**src/rtl/fft_pkg.sv**
```systemverilog
// ---------------------------------------------------------------------------
// fft_pkg
// Shared types and defaults for the FFT sample loader.
//   loader_state_t : loader FSM state encoding
//   sample_t       : packed complex sample {re[31:16], im[15:0]}
//   DATA_W_DEF / ADDR_W_DEF : default sample width and RAM address width
// ---------------------------------------------------------------------------
package fft_pkg;

   localparam int DATA_W_DEF = 32;
   localparam int ADDR_W_DEF = 12;

   typedef enum logic [1:0] {
      ST_IDLE         = 2'd0,
      ST_LOAD         = 2'd1,
      ST_DONE         = 2'd2,
      ST_COMPUTE_WAIT = 2'd3
   } loader_state_t;

   typedef struct packed {
      logic [15:0] re;
      logic [15:0] im;
   } sample_t;

endpackage

```
**src/rtl/fft_bit_reverse.sv**
```systemverilog
// ---------------------------------------------------------------------------
// fft_bit_reverse
// Combinational bit reversal of the low k bits of an address; upper bits
// of the result are zero.
//   value    : in  ADDR_W  address to reverse (expected < 2^k)
//   k        : in  KW      number of low bits to reverse
//   reversed : out ADDR_W  low k bits of value in reversed order
// ---------------------------------------------------------------------------
module fft_bit_reverse #(
   parameter int  ADDR_W = 12,
   localparam int KW     = $clog2(ADDR_W + 1)
) (
   input  logic [ADDR_W-1:0] value,
   input  logic [KW-1:0]     k,
   output logic [ADDR_W-1:0] reversed
);

   logic [ADDR_W-1:0] mirrored;
   logic [KW-1:0]     shamt;

   // Mirror the full word, then shift the reversed field down so only the
   // low k bits of value land in the result; anything above bit k-1 of
   // value falls off the bottom.
   always_comb begin
      mirrored = '0;
      for (int i = 0; i < ADDR_W; i++) begin
         mirrored[i] = value[ADDR_W-1-i];
      end
   end

   assign shamt    = KW'(ADDR_W) - k;
   assign reversed = mirrored >> shamt;

endmodule

```
**src/rtl/fft_sample_loader.sv**
```systemverilog
// ---------------------------------------------------------------------------
// fft_sample_loader
// Loads one frame of N samples from a valid/ready stream into the FFT
// sample RAM, optionally at bit-reversed addresses.
//   clk           : in  sole clock, rising edge
//   nrst          : in  async active-low reset
//   ce            : in  clock enable; 0 holds all state
//   sample_num    : in  frame length N, captured on accepted start
//   start         : in  single-cycle frame load request
//   load_nCompute : in  1 = loader owns sample RAM, 0 = compute phase
//   s_valid       : in  input sample valid
//   s_data        : in  input sample
//   s_ready       : out loader accepts a sample this cycle (combinational)
//   wr_en         : out sample RAM write strobe (registered)
//   wr_adr        : out sample RAM write address (registered)
//   wr_data       : out sample RAM write data (registered)
//   data_loaded   : out frame complete, held until load phase ends
//   cfg_err       : out one-cycle pulse: start rejected, bad sample_num
//
// state           | meaning
// ----------------+-----------------------------------------------------
// ST_IDLE         | waiting for start with a valid N
// ST_LOAD         | accepting samples, writing RAM
// ST_DONE         | frame complete, data_loaded high
// ST_COMPUTE_WAIT | compute phase running, waiting for load phase again
// ---------------------------------------------------------------------------
module fft_sample_loader
   import fft_pkg::*;
#(
   parameter int DATA_W = DATA_W_DEF,
   parameter int ADDR_W = ADDR_W_DEF,
   parameter bit BITREV = 1'b1
) (
   input  logic              clk,
   input  logic              nrst,
   input  logic              ce,
   input  logic [ADDR_W-1:0] sample_num,
   input  logic              start,
   input  logic              load_nCompute,
   input  logic              s_valid,
   input  logic [DATA_W-1:0] s_data,
   output logic              s_ready,
   output logic              wr_en,
   output logic [ADDR_W-1:0] wr_adr,
   output logic [DATA_W-1:0] wr_data,
   output logic              data_loaded,
   output logic              cfg_err
);

   localparam int KW = $clog2(ADDR_W + 1);

   loader_state_t     state;
   loader_state_t     state_nxt;
   logic [ADDR_W-1:0] n_reg;
   logic [ADDR_W-1:0] count;
   logic [ADDR_W-1:0] rev_adr;
   logic [KW-1:0]     k_reg;
   logic [KW-1:0]     n_log2;
   logic              n_ok;
   logic              start_req;
   logic              start_go;
   logic              start_bad;
   logic              xfer;
   logic              last;
   logic              leave_done;

   // Power of two, at least 2; the top of the range is implied by the width.
   assign n_ok = (sample_num != '0) && !sample_num[0] &&
                 ((sample_num & (sample_num - ADDR_W'(1))) == '0);

   always_comb begin
      n_log2 = '0;
      for (int i = 0; i < ADDR_W; i++) begin
         if (sample_num[i]) n_log2 = KW'(i);
      end
   end

   assign start_req = ce & start & load_nCompute;
   assign last      = (count == (n_reg - ADDR_W'(1)));

   always_comb begin
      state_nxt  = state;
      s_ready    = 1'b0;
      xfer       = 1'b0;
      start_go   = 1'b0;
      start_bad  = 1'b0;
      leave_done = 1'b0;
      case (state)
         ST_IDLE: begin
            if (start_req) begin
               if (n_ok) begin
                  start_go  = 1'b1;
                  state_nxt = ST_LOAD;
               end else begin
                  start_bad = 1'b1;
               end
            end
         end
         ST_LOAD: begin
            if (ce) begin
               if (!load_nCompute) begin
                  state_nxt = ST_IDLE;
               end else begin
                  s_ready = 1'b1;
                  if (s_valid) begin
                     xfer = 1'b1;
                     if (last) state_nxt = ST_DONE;
                  end
               end
            end
         end
         ST_DONE: begin
            if (ce && !load_nCompute) begin
               leave_done = 1'b1;
               state_nxt  = ST_COMPUTE_WAIT;
            end
         end
         ST_COMPUTE_WAIT: begin
            if (ce && load_nCompute) state_nxt = ST_IDLE;
         end
         default: state_nxt = ST_IDLE;
      endcase
   end

   always_ff @(posedge clk or negedge nrst) begin
      if (!nrst) state <= ST_IDLE;
      else       state <= state_nxt;
   end

   fft_bit_reverse #(.ADDR_W(ADDR_W)) u_bit_reverse (
      .value    (count),
      .k        (k_reg),
      .reversed (rev_adr)
   );

   // xfer and start_bad already require ce, so the strobes drop to zero in
   // any ce=0 cycle instead of repeating a write.
   always_ff @(posedge clk or negedge nrst) begin
      if (!nrst) begin
         n_reg       <= '0;
         k_reg       <= '0;
         count       <= '0;
         wr_en       <= 1'b0;
         wr_adr      <= '0;
         wr_data     <= '0;
         data_loaded <= 1'b0;
         cfg_err     <= 1'b0;
      end else begin
         wr_en   <= xfer;
         cfg_err <= start_bad;
         if (start_go) begin
            n_reg <= sample_num;
            k_reg <= n_log2;
            count <= '0;
         end
         if (xfer) begin
            wr_adr  <= BITREV ? rev_adr : count;
            wr_data <= s_data;
            if (!last) count <= count + ADDR_W'(1);
         end
         if (xfer && last)    data_loaded <= 1'b1;
         else if (leave_done) data_loaded <= 1'b0;
      end
   end

endmodule
```
**config.mk**
```make
export PLATFORM = ihp-sg13g2
export DESIGN_NAME = fft_sample_loader
export DESIGN_NICKNAME = d
export VERILOG_FILES = /design/src/rtl/fft_pkg.sv /design/src/rtl/fft_bit_reverse.sv /design/src/rtl/fft_sample_loader.sv
export SDC_FILE = /design/constraint.sdc
export NUM_CORES = 1
export LEC_CHECK = 0
export ABC_AREA = 1
export BUFFER_PORTS_ARGS = -buffer_cell sg13g2_buf_2
export CAP_MARGIN = 20
export CORE_MARGIN = 20
export CORE_UTILIZATION = 40
export CTS_CLUSTER_SIZE = 7
export DETAILED_ROUTE_END_ITERATION = 7
export SETUP_SLACK_MARGIN = 0.1
export SLEW_MARGIN = 10
export SYNTH_ARGS = -nofsm -noshare
export SYNTH_HDL_FRONTEND = slang
export SYNTH_SLANG_ARGS = --single-unit
```
**constraint.sdc**
```tcl
create_clock -name clk -period 4.6 [get_ports clk]
set_clock_uncertainty 0.15 [all_clocks]
set_input_delay 0.46 -clock clk [delete_from_list [all_inputs] [get_ports clk]]
set_output_delay 0.46 -clock clk [all_outputs]
set_load 0.05 [all_outputs]
```
==> results.json, run 1 <==
{
  "cp.required_ns": 4.65,
  "hpwlAfterDp_um": 11400,
  "synth_top_area_frac": 0.515,
  "critPathKind": "register to register",
  "hp-class": "register to register",
  "max_cap_violations": 0,
  "setup_tns_ns": 0,
  "drt_pre_antenna_iters": 4,
  "tightest_slew_ns": 0.270,
  "worstSetupStartpoint": "n_reg[1]",
  "timing.reg2reg.setup_slack_ns": 2.03,
  "total_power_mw": 2.27,
  "min_from": "wr_adr[3]",
  "ff2ff_path_depth": 17,
  "initial_utilization": 0.410,
  "routed_wl_um": 14100,
  "cts.root.buffer_cell": "sg13g2_buf_4",
  "startpoint_type": "register",
  "netlist_area_mm2": 0.00732,
  "timing.final.hold_violations": 0,
  "cts_hold_buffers": 0,
  "final_net_count": 640,
  "drt_iter0_markers": 153,
  "fanout_violations": 1,
  "tapCellCount": 0,
  "antenna_found_initial": 0,
  "synth_cell_types": 29,
  "top_delay_family_on_crit_path": "simple AND/OR/NAND/NOR gates",
  "power.ir.vdd_worst_mv": 3.14,
  "synth_sequential_area_ratio": 0.515,
  "port_buffers": 97,
  "reg2reg_to": "count[10]",
  "sequence_of_cells_on_the_critical_path": "nor2_2 -> nand4_1 -> nor3_2 -> nand3_1 -> nor2_2 -> nand2_2 -> a22oi_1 -> nor2b_2 -> nand2_2 -> nand4_1 -> nor3_2 -> nand4_1 -> nor2_2 -> nand2_2 -> nor2_2 -> nand2_1 -> o21ai_1",
  "post_route_cells_drive_above_1_share": 0.215,
  "drtAntennaViolNets": 0,
  "num-fill-cells": 1068,
  "number_of_rows_created_at_floorplan": 35,
  "synth_fp_nets": 514,
  "die_area_mm2": 0.0307,
  "rr_startpoint": "n_reg[1]",
  "post-synth-top-count-cell": "sg13g2_nand2_1",
  "violations_in_the_final_reports": "max-fanout violations",
  "design.core.area_mm2": 0.0178,
  "arrival_ns": 2.63,
  "fmax_mhz": 389,
  "cts.path.max_buffers": 2,
  "finalSetupViolations": 0,
  "post_cts_resized": 0,
  "post-cts-setup-buffers": 0,
  "antenna_cells_inserted": 0,
  "grt_first_pass_wirelength_um": 21700,
  "rsz_0062_raised_after_global_routing": "no",
  "timing.critical_path.fanout_max": 5,
  "status": "complete, but fails checks",
  "postSynthCellCount": 464,
  "cts.reportedPaths.clkPinSlew_ns": 0.03,
  "cts_sinks": 77,
  "grtUsageTotal": 0.0616,
  "detail_route.drc_violations": 0,
  "synthFlopType": "sg13g2_dfrbpq_1",
  "synthTopCellsByArea": "sg13g2_dfrbpq_1 (51%), sg13g2_nand2_1 (9.0%), sg13g2_mux2_1 (8.7%), sg13g2_o21ai_1 (6.4%), sg13g2_inv_1 (4.8%)",
  "synth.avg_cell_area_um2": 15.8,
  "multiInputGateArea_mm2": 0.00302,
  "grt.overflow.total": 0,
  "regMostFlops": "wr_data",
  "yosys-top-cells-count": "sg13g2_nand2_1 (91), sg13g2_dfrbpq_1 (77), sg13g2_inv_1 (64)",
  "floorplan.die.width_um": 175,
  "report.final.slew_viol_count": 0,
  "timing.final.crit_period_ns": 2.57,
  "area_delta_synth_final_pct": 18.0,
  "crit_slowest_cell": "sg13g2_nand4_1",
  "post_drt_via_cell_ratio": 5.77,
  "fin_crit_sh": 0.559,
  "p_leak_nw": 618,
  "timing.critical_path.slowest_cell_delay_ns": 0.29,
  "routedWlPerCell_um": 23.8,
  "hold_end": "wr_adr[3]",
  "finalWeightedCongestion": 0.539,
  "tritoncts_clock_tree": "built",
  "power.density_mw_per_mm2": 263,
  "htree_levels": 4,
  "numCtsBuffers": 17,
  "synthDominantAreaCellType": "sg13g2_dfrbpq_1",
  "worstSetupEndpointType": "register",
  "footprint_of_the_flip_flops_and_latches_mm2": 0.00377,
  "grt_start_max_net_pins": 17,
  "clock_latency_ns": 0.33,
  "yosys_register_bits": 77,
  "largest_register_ffs": 32,
  "path_common_cell": "sg13g2_nor2_2",
  "yosysWarningCount": 1,
  "pin_count": 98,
  "slew_headroom": 0.892,
  "grt_pass1_vias": 3436,
  "dr_total_vias": 3413,
  "path_buf_inv": 0,
  "die_height_um": 175,
  "min_delay_path_depth": 2
}
[worst max-delay path by stage]
stage,endpoint,slack [ns],depth (start not counted)
after CTS,count[10],2.03,17
final,count[10],2.03,17
after detailed placement,count[10],2.05,17
after global routing,count[10],1.76,18
after floorplan,count[10],2.28,14
after global placement,count[10],2.15,18
[logic make-up (layout without fill, tap and decap cells)]
family / Yosys count / in the layout / share of synthesized area
DFF: 77 / 77 / 0.515
muxes: 35 / 35 / 0.0867
buffers and inverters: 83 / 210 / 0.0731
and+or+nand+nor: 170 / 170 / 0.188
AOI/OAI and AO/OA: 88 / 88 / 0.115
xor gates and xnor gates: 11 / 11 / 0.0218
[tightest hold or removal path, stage by stage (launching register included)]
cell,delay [ns]
sg13g2_dfrbpq_1,0.18
sg13g2_nand2_1,0.04
sg13g2_o21ai_1,0.04
[through the flow]
stage | cells | util | hold slack [ns] | setup slack, ns | instance area, µm²
after detailed placement | 571 | 0.461 | 0.134 | 2.05 | 8230
after global placement | 571 | 0.461 | 0.130 | 2.15 | 8230
after global routing | 591 | 0.484 | 0.141 | 1.76 | 8640
after CTS | 591 | 0.484 | 0.144 | 2.03 | 8640
after floorplan | 464 | - | 0.122 | 2.28 | 7320
final | 591 | 0.484 | 0.142 | 2.03 | 8640
[power by group]
| group | internal [mW] | total (mW) | switching (mW) |
|---|---|---|---|
| combinational | 0.208 | 0.627 | 0.418 |
| clock | 0.264 | 0.436 | 0.172 |
| sequential | 1.15 | 1.21 | 0.0649 |
| total | 1.62 | 2.27 | 0.655 |
[layout by cell type (no fill, tap or decap), types with 2 or more instances in the layout]
cell type	synthesis	routed
sg13g2_nand2_2	3	3
sg13g2_nand2b_1	5	5
sg13g2_nor3_1	3	3
sg13g2_a21oi_1	23	23
sg13g2_nor2_2	4	4
sg13g2_xnor2_1	10	10
sg13g2_inv_1	64	67
sg13g2_a21o_1	3	3
sg13g2_buf_1	11	27
sg13g2_nand4_1	6	6
sg13g2_mux2_1	35	35
sg13g2_nor3_2	3	3
sg13g2_nand2_1	91	91
sg13g2_nand3_1	15	15
sg13g2_dfrbpq_1	77	77
sg13g2_and3_1	2	2
sg13g2_buf_8	2	16
sg13g2_a22oi_1	5	5
sg13g2_buf_2	3	97
sg13g2_a221oi_1	5	5
sg13g2_o21ai_1	52	52
sg13g2_nor2b_1	5	5
sg13g2_nor2_1	31	31
[routing by layer]
metal | wire length (µm) | GRT usage | up-vias | share of wire
Metal1 | - | - | 1823 | -
Metal2 | 7110 | 0.147 | 1508 | 0.50
Metal3 | 6600 | 0.104 | 78 | 0.47
Metal4 | 361 | 0 | 4 | 0.026
Metal5 | 21 | 0 | - | 0.0015
[area by class of cell]
class	count	area share
Clock buffer	17	0.0454
Clock inverter	3	0.00189
Inverter	66	0.0424
Multi-Input combinational cell	304	0.349
Sequential cell	77	0.437
Timing Repair Buffer	124	0.125
Note: power is estimated with default switching activity, not from simulation.
==> inputs of run 2 (changes only) <==
- clock period: 4.6 -> 2.25 ns (I/O delays scaled with it)
==> run 2 against run 1 <==
The run still ends with max-fanout violations unresolved. Fmax rose by 19%. Global-route usage rose by 0.71 points. First-iteration DRC count rose by 7.2%. Hold slack got worse by 0.14 ns. Worst setup slack got worse by 1.9 ns. Flip-flop and latch count did not move. Core utilization rose by 5.1 points. Non-clock buffer count rose by 64. Sequential power rose by 100%. Register-to-register slack got worse by 1.9 ns. Via count rose by 7.1%. Final cell count rose by 11%.
==> results.json, run 2 (synthesis gave the netlist of run 1 again) <==
{
  "finalSetupViolations": 0,
  "cp.required_ns": 2.31,
  "crit_slowest_cell": "sg13g2_dfrbpq_2",
  "routed_wl_um": 15800,
  "critPathKind": "register to register",
  "drtAntennaViolNets": 0,
  "num-fill-cells": 1003,
  "grtUsageTotal": 0.0687,
  "violations_in_the_final_reports": "max-fanout violations",
  "fin_crit_sh": 0.964,
  "initial_utilization": 0.410,
  "routedWlPerCell_um": 24.2,
  "grt.overflow.total": 0,
  "drt_iter0_markers": 164,
  "critPathCapture": "count[10]",
  "finish.cell_count_without_fillers": 655,
  "cts.reportedPaths.clkPinSlew_ns": 0.03,
  "dr_total_vias": 3654,
  "design.core.area_mm2": 0.0178,
  "footprint_of_the_flip_flops_and_latches_mm2": 0.00378,
  "post_drt_via_cell_ratio": 5.58,
  "ff2ff_path_depth": 18,
  "cts.path.max_buffers": 2,
  "power.ir.vdd_worst_mv": 5.31,
  "max_cap_violations": 0,
  "drt_pre_antenna_iters": 4,
  "timing.final.hold_violations": 0,
  "grt_pass1_vias": 3756,
  "reg2reg_to": "count[10]",
  "area_delta_synth_final_pct": 30.4,
  "rsz_0062_raised_after_global_routing": "yes",
  "sequence_of_cells_on_the_critical_path": "nor2_2 -> nand4_1 -> nor3_2 -> nand3_1 -> nor2_2 -> nand2_2 -> a22oi_1 -> nor2b_2 -> nand2_2 -> nand4_1 -> nor3_2 -> nand4_1 -> buf_4 -> nor2_2 -> nand2_2 -> nor2_2 -> nand2_1 -> o21ai_1",
  "timing.reg2reg.setup_slack_ns": 0.08,
  "timing.critical_path.slowest_cell_delay_ns": 0.19,
  "port_buffers": 97,
  "antenna_cells_inserted": 0,
  "finalWeightedCongestion": 0.533,
  "design_area_mm2": 0.00955,
  "htree_levels": 4,
  "clock_latency_ns": 0.34,
  "path_common_cell": "sg13g2_nor2_2",
  "tritoncts_clock_tree": "built",
  "timing.final.crit_period_ns": 2.17,
  "power.density_mw_per_mm2": 493,
  "dpl-instance-area_mm2": 0.00834,
  "post_route_cells_drive_above_1_share": 0.211,
  "mostFrequentLayoutCell": "sg13g2_buf_2",
  "grt_start_max_net_pins": 17,
  "worstSetupEndpointType": "register",
  "arrival_ns": 2.23,
  "worstSetupStartpoint": "n_reg[0]",
  "status": "complete, but fails checks",
  "numCtsBuffers": 17,
  "cts_sinks": 77,
  "tightest_slew_ns": 0.257,
  "pin_count": 98,
  "die_area_mm2": 0.0307,
  "hpwlAfterDp_um": 11900,
  "final_net_count": 704,
  "final_cell_mix": "sg13g2_buf_2 (99), sg13g2_nand2_1 (90), sg13g2_dfrbpq_1 (74), sg13g2_inv_1 (66), sg13g2_o21ai_1 (52)",
  "fmax_mhz": 461,
  "grt_first_pass_wirelength_um": 24300,
  "regMostFlops": "wr_data",
  "rr_startpoint": "n_reg[0]",
  "p_leak_nw": 581,
  "timing.critical_path.fanout_max": 3,
  "slew_headroom": 0.898,
  "hp-class": "primary input to register",
  "detail_route.drc_violations": 0,
  "dp_cells": 585,
  "startpoint_type": "register",
  "finalHoldWorstSlack_ns": 0.00202,
  "antenna_found_initial": 0,
  "largest_register_ffs": 32,
  "report.final.slew_viol_count": 0,
  "cts.root.buffer_cell": "sg13g2_buf_4",
  "multiInputGateArea_mm2": 0.00303,
  "floorplan.die.width_um": 175,
  "fanout_violations": 1,
  "die_height_um": 175,
  "tapCellCount": 0,
  "number_of_rows_created_at_floorplan": 35
}
==> run 2: changes by cell type in the layout (fill, tap and decap cells not counted), sizes merged <==
cell,before,now
buf,141,160
dlygate4sd3,0,45
==> run 2: through the flow <==
step | utilization | TNS, ns | worst slack (ns) | power [mW]
6_report | 0.535 | 0 | 0.0813 | 4.71
5_1_grt | 0.535 | -0.201 | -0.0714 | 4.91
4_1_cts | 0.530 | 0 | 0.105 | 4.75
3_5_place_dp | 0.468 | 0 | 0.138 | 3.79
3_3_place_gp | 0.468 | 0 | 0.209 | 3.77
2_1_floorplan | - | 0 | 0.0545 | 3.37
==> run 2: worst min-delay path by stage <==
| stage | startpoint | end | slack, ns | depth (start not counted) |
|---|---|---|---|---|
| 6_report | sample_num[1] | n_reg[1] | 0.002 | 3 |
| 3_5_place_dp | wr_adr[9] | wr_adr[9] | 0.14 | 2 |
| 4_1_cts | sample_num[1] | n_reg[1] | 0.002 | 3 |
| 3_3_place_gp | wr_adr[8] | wr_adr[8] | 0.13 | 2 |
| 2_1_floorplan | k_reg[3] | wr_adr[11] | 0.12 | 2 |
| 5_1_grt | sample_num[1] | n_reg[1] | 0.02 | 3 |
==> run 2: final cells by class <==
type,instances,area share
Sequential cell,77,0.396
Multi-Input combinational cell,304,0.318
Clock buffer,17,0.0410
Clock inverter,3,0.00171
Timing Repair Buffer,188,0.205
Inverter,66,0.0389
==> run 2: layer usage <==
layer	vias to the layer above	GRT usage	routed length [µm]
Metal1	1953	-	-
Metal2	1659	0.174	8660
Metal3	42	0.108	6970
Metal4	0	0.000589	205
Metal5	-	0	0
==> run 2: power by group <==
part           internal [mW]  switching [mW]
Sequential              2.34           0.139
Combinational          0.468           0.863
Clock                  0.539           0.360
==> run 2: critical path: cells and delay by family (launching register included) <==
family,cells,cell delay [ns]
buf+inv,1,0.12
compound gates,2,0.14
simple gates,15,1.44
flops,1,0.19
==> run 2: timing repair <==
item | CTS | global route
hold endpoints to repair | 44 | 1
setup buffers | 0 | 5
hold buffers | 43 | 2
setup endpoints to repair | 0 | 7
resized for setup | 0 | 10
==> inputs of run 3 (changes only) <==
- HOLD_SLACK_MARGIN: unset -> 0.1
==> run 3 against run 2 <==
The flow still finishes with violations (max-fanout violations). Fmax about the same. Final cell count grew 0.46%. Sequential power about the same. Count of clock-buffer cells in the layout unchanged. Global-route usage hardly changed. Flip-flop and latch count unchanged. Combinational power about the same. Non-clock buffer count is 3 higher. Total power is essentially flat. Core utilization grew 0.27 points. Via count rose by 0.85%. Critical path type unchanged. Critical endpoint unchanged. Largest power group unchanged.
==> results.json, run 3 (synthesis gave the netlist of run 1 again) <==
{
  "finalHoldWorstSlack_ns": 0.115,
  "reg2reg_to": "count[10]",
  "final_cell_mix": "sg13g2_buf_2 (99), sg13g2_nand2_1 (90), sg13g2_dfrbpq_1 (74), sg13g2_inv_1 (66), sg13g2_o21ai_1 (52)",
  "post_route_cells_drive_above_1_share": 0.210,
  "final_net_count": 707,
  "pin_count": 98,
  "min_from": "ce",
  "timing.reg2reg.setup_slack_ns": 0.08,
  "path_buf_inv": 1,
  "htree_levels": 4,
  "mostFrequentLayoutCell": "sg13g2_buf_2",
  "top_delay_family_on_crit_path": "simple AND/OR/NAND/NOR gates",
  "sequence_of_cells_on_the_critical_path": "nor2_2 -> nand4_1 -> nor3_2 -> nand3_1 -> nor2_2 -> nand2_2 -> a22oi_1 -> nor2b_2 -> nand2_2 -> nand4_1 -> nor3_2 -> nand4_1 -> buf_4 -> nor2_2 -> nand2_2 -> nor2_2 -> nand2_1 -> o21ai_1",
  "timing.final.crit_period_ns": 2.17,
  "design_area_mm2": 0.00960,
  "top_signal_layer_used": "Metal4",
  "antenna_cells_inserted": 0,
  "initial_utilization": 0.410,
  "dr_total_vias": 3685,
  "routed_wl_um": 15900,
  "internal-power_mw": 3.35,
  "num-fill-cells": 1000,
  "finish.cell_count_without_fillers": 658,
  "pwr-share-seq": 0.527,
  "path_common_cell": "sg13g2_nor2_2",
  "rsz_0062_raised_after_global_routing": "yes",
  "timing.final.hold_violations": 0,
  "metal4WireLength_um": 291,
  "grt_start_max_net_pins": 17,
  "power.ir.vdd_worst_mv": 3.28,
  "die_height_um": 175,
  "routedWlPerCell_um": 24.1,
  "cp.required_ns": 2.30,
  "setup_tns_ns": 0,
  "number_of_rows_created_at_floorplan": 35,
  "largest_register_ffs": 32,
  "timing.critical_path.slowest_cell_delay_ns": 0.19,
  "numCtsBuffers": 17,
  "fanout_violations": 1,
  "startpoint_type": "register",
  "floorplan.die.width_um": 175,
  "finalSetupViolations": 0,
  "slew_headroom": 0.903,
  "cp.depth": 18,
  "cts.reportedPaths.clkPinSlew_ns": 0.03,
  "grtUsageTotal": 0.0691,
  "die_area_mm2": 0.0307,
  "total_power_mw": 4.71,
  "routed-wl-metal3_um": 7000,
  "hold_end": "state[0]",
  "timing.critical_path.fanout_max": 3,
  "drtAntennaViolNets": 0,
  "report.final.slew_viol_count": 0,
  "dp_cells": 585,
  "antenna_found_initial": 0,
  "hpwlAfterDp_um": 11900,
  "detail_route.drc_violations": 0,
  "cts.root.buffer_cell": "sg13g2_buf_4",
  "max_cap_violations": 0,
  "clock_latency_ns": 0.33,
  "status": "complete, but fails checks",
  "design.core.area_mm2": 0.0178,
  "power_frac_clock": 0.190,
  "port_buffers": 97,
  "dpl-instance-area_mm2": 0.00834,
  "hp-class": "primary input to register",
  "post_drt_via_cell_ratio": 5.60,
  "regMostFlops": "wr_data",
  "crit_slowest_cell": "sg13g2_dfrbpq_2",
  "violations_in_the_final_reports": "max-fanout violations",
  "cts_sinks": 77,
  "tightest_slew_ns": 0.244,
  "fmax_mhz": 461,
  "p_leak_nw": 579,
  "tapCellCount": 0,
  "critPathKind": "register to register",
  "min_delay_path_depth": 6,
  "drt_pre_antenna_iters": 4,
  "grt.overflow.total": 0,
  "area_delta_synth_final_pct": 31.1,
  "netSwitchingPower_mw": 1.36,
  "arrival_ns": 2.22,
  "power.density_mw_per_mm2": 491,
  "finalWeightedCongestion": 0.533,
  "worstSetupEndpointType": "register",
  "grt_first_pass_wirelength_um": 24400,
  "drt_iter0_markers": 156,
  "drt-metal2-wl_um": 8590,
  "fin_crit_sh": 0.964,
  "power_switching_share": 0.289,
  "ff2ff_path_depth": 18,
  "grt_pass1_vias": 3775,
  "rr_startpoint": "n_reg[0]",
  "power.share.combinational": 0.283,
  "tritoncts_clock_tree": "built",
  "cts.path.max_buffers": 2
}
[run 3: per-stage QoR]
step | worst slack [ns] | util
final | 0.0814 | 0.538
after global routing | -0.0714 | 0.538
after CTS | 0.105 | 0.534
after detailed placement | 0.138 | 0.468
after global placement | 0.209 | 0.468
after floorplan | 0.0545 | -
[run 3: metal layers]
metal / global-route usage / up-vias
Metal5: 0 / -
Metal4: 0.000589 / 0
Metal3: 0.108 / 58
Metal2: 0.175 / 1667
Metal1: - / 1960
[run 3: cell type report]
type / instances / area [µm²] / area share
Multi-Input combinational cell: 304 / 3030 / 0.316
Timing Repair Buffer: 191 / 2010 / 0.209
Inverter: 66 / 372 / 0.0387
Clock inverter: 3 / 16.3 / 0.00170
Clock buffer: 17 / 392 / 0.0408
Sequential cell: 77 / 3780 / 0.393
[run 3: how the worst max path moves through the flow]
stage | end | slack (ns) | from
6_report | count[10] | 0.08 | n_reg[0]
3_3_place_gp | count[10] | 0.21 | n_reg[0]
4_1_cts | count[10] | 0.10 | n_reg[2]
3_5_place_dp | count[10] | 0.14 | n_reg[2]
2_1_floorplan | count[10] | 0.05 | n_reg[1]
5_1_grt | count[10] | -0.07 | n_reg[0]
[run 3: timing repair]
item / 4_1_cts / 5_1_grt
setup buffers: 0 / 5
hold buffers: 48 / 0
endpoints found under the hold margin: 49 / 0
resized for setup: 0 / 10
endpoints found under the setup margin: 0 / 7
[run 3: worst min-delay path: cells and delay by family]
kind                   cells  cell delay [ns]
AO/OA/AOI/OAI              2             0.10
XOR/XNOR                   1             0.07
buffers and inverters      1             0.07
AND/OR/NAND/NOR            2             0.09
[run 3: power by group through the flow]
stage	Sequential, mW	Combinational [mW]	Clock (mW)
floorplan	3.01	0.368	0
global placement	2.48	1.29	0
detailed placement	2.50	1.29	0
CTS	2.48	1.35	0.923
global route	2.51	1.42	0.976
finish	2.48	1.33	0.898
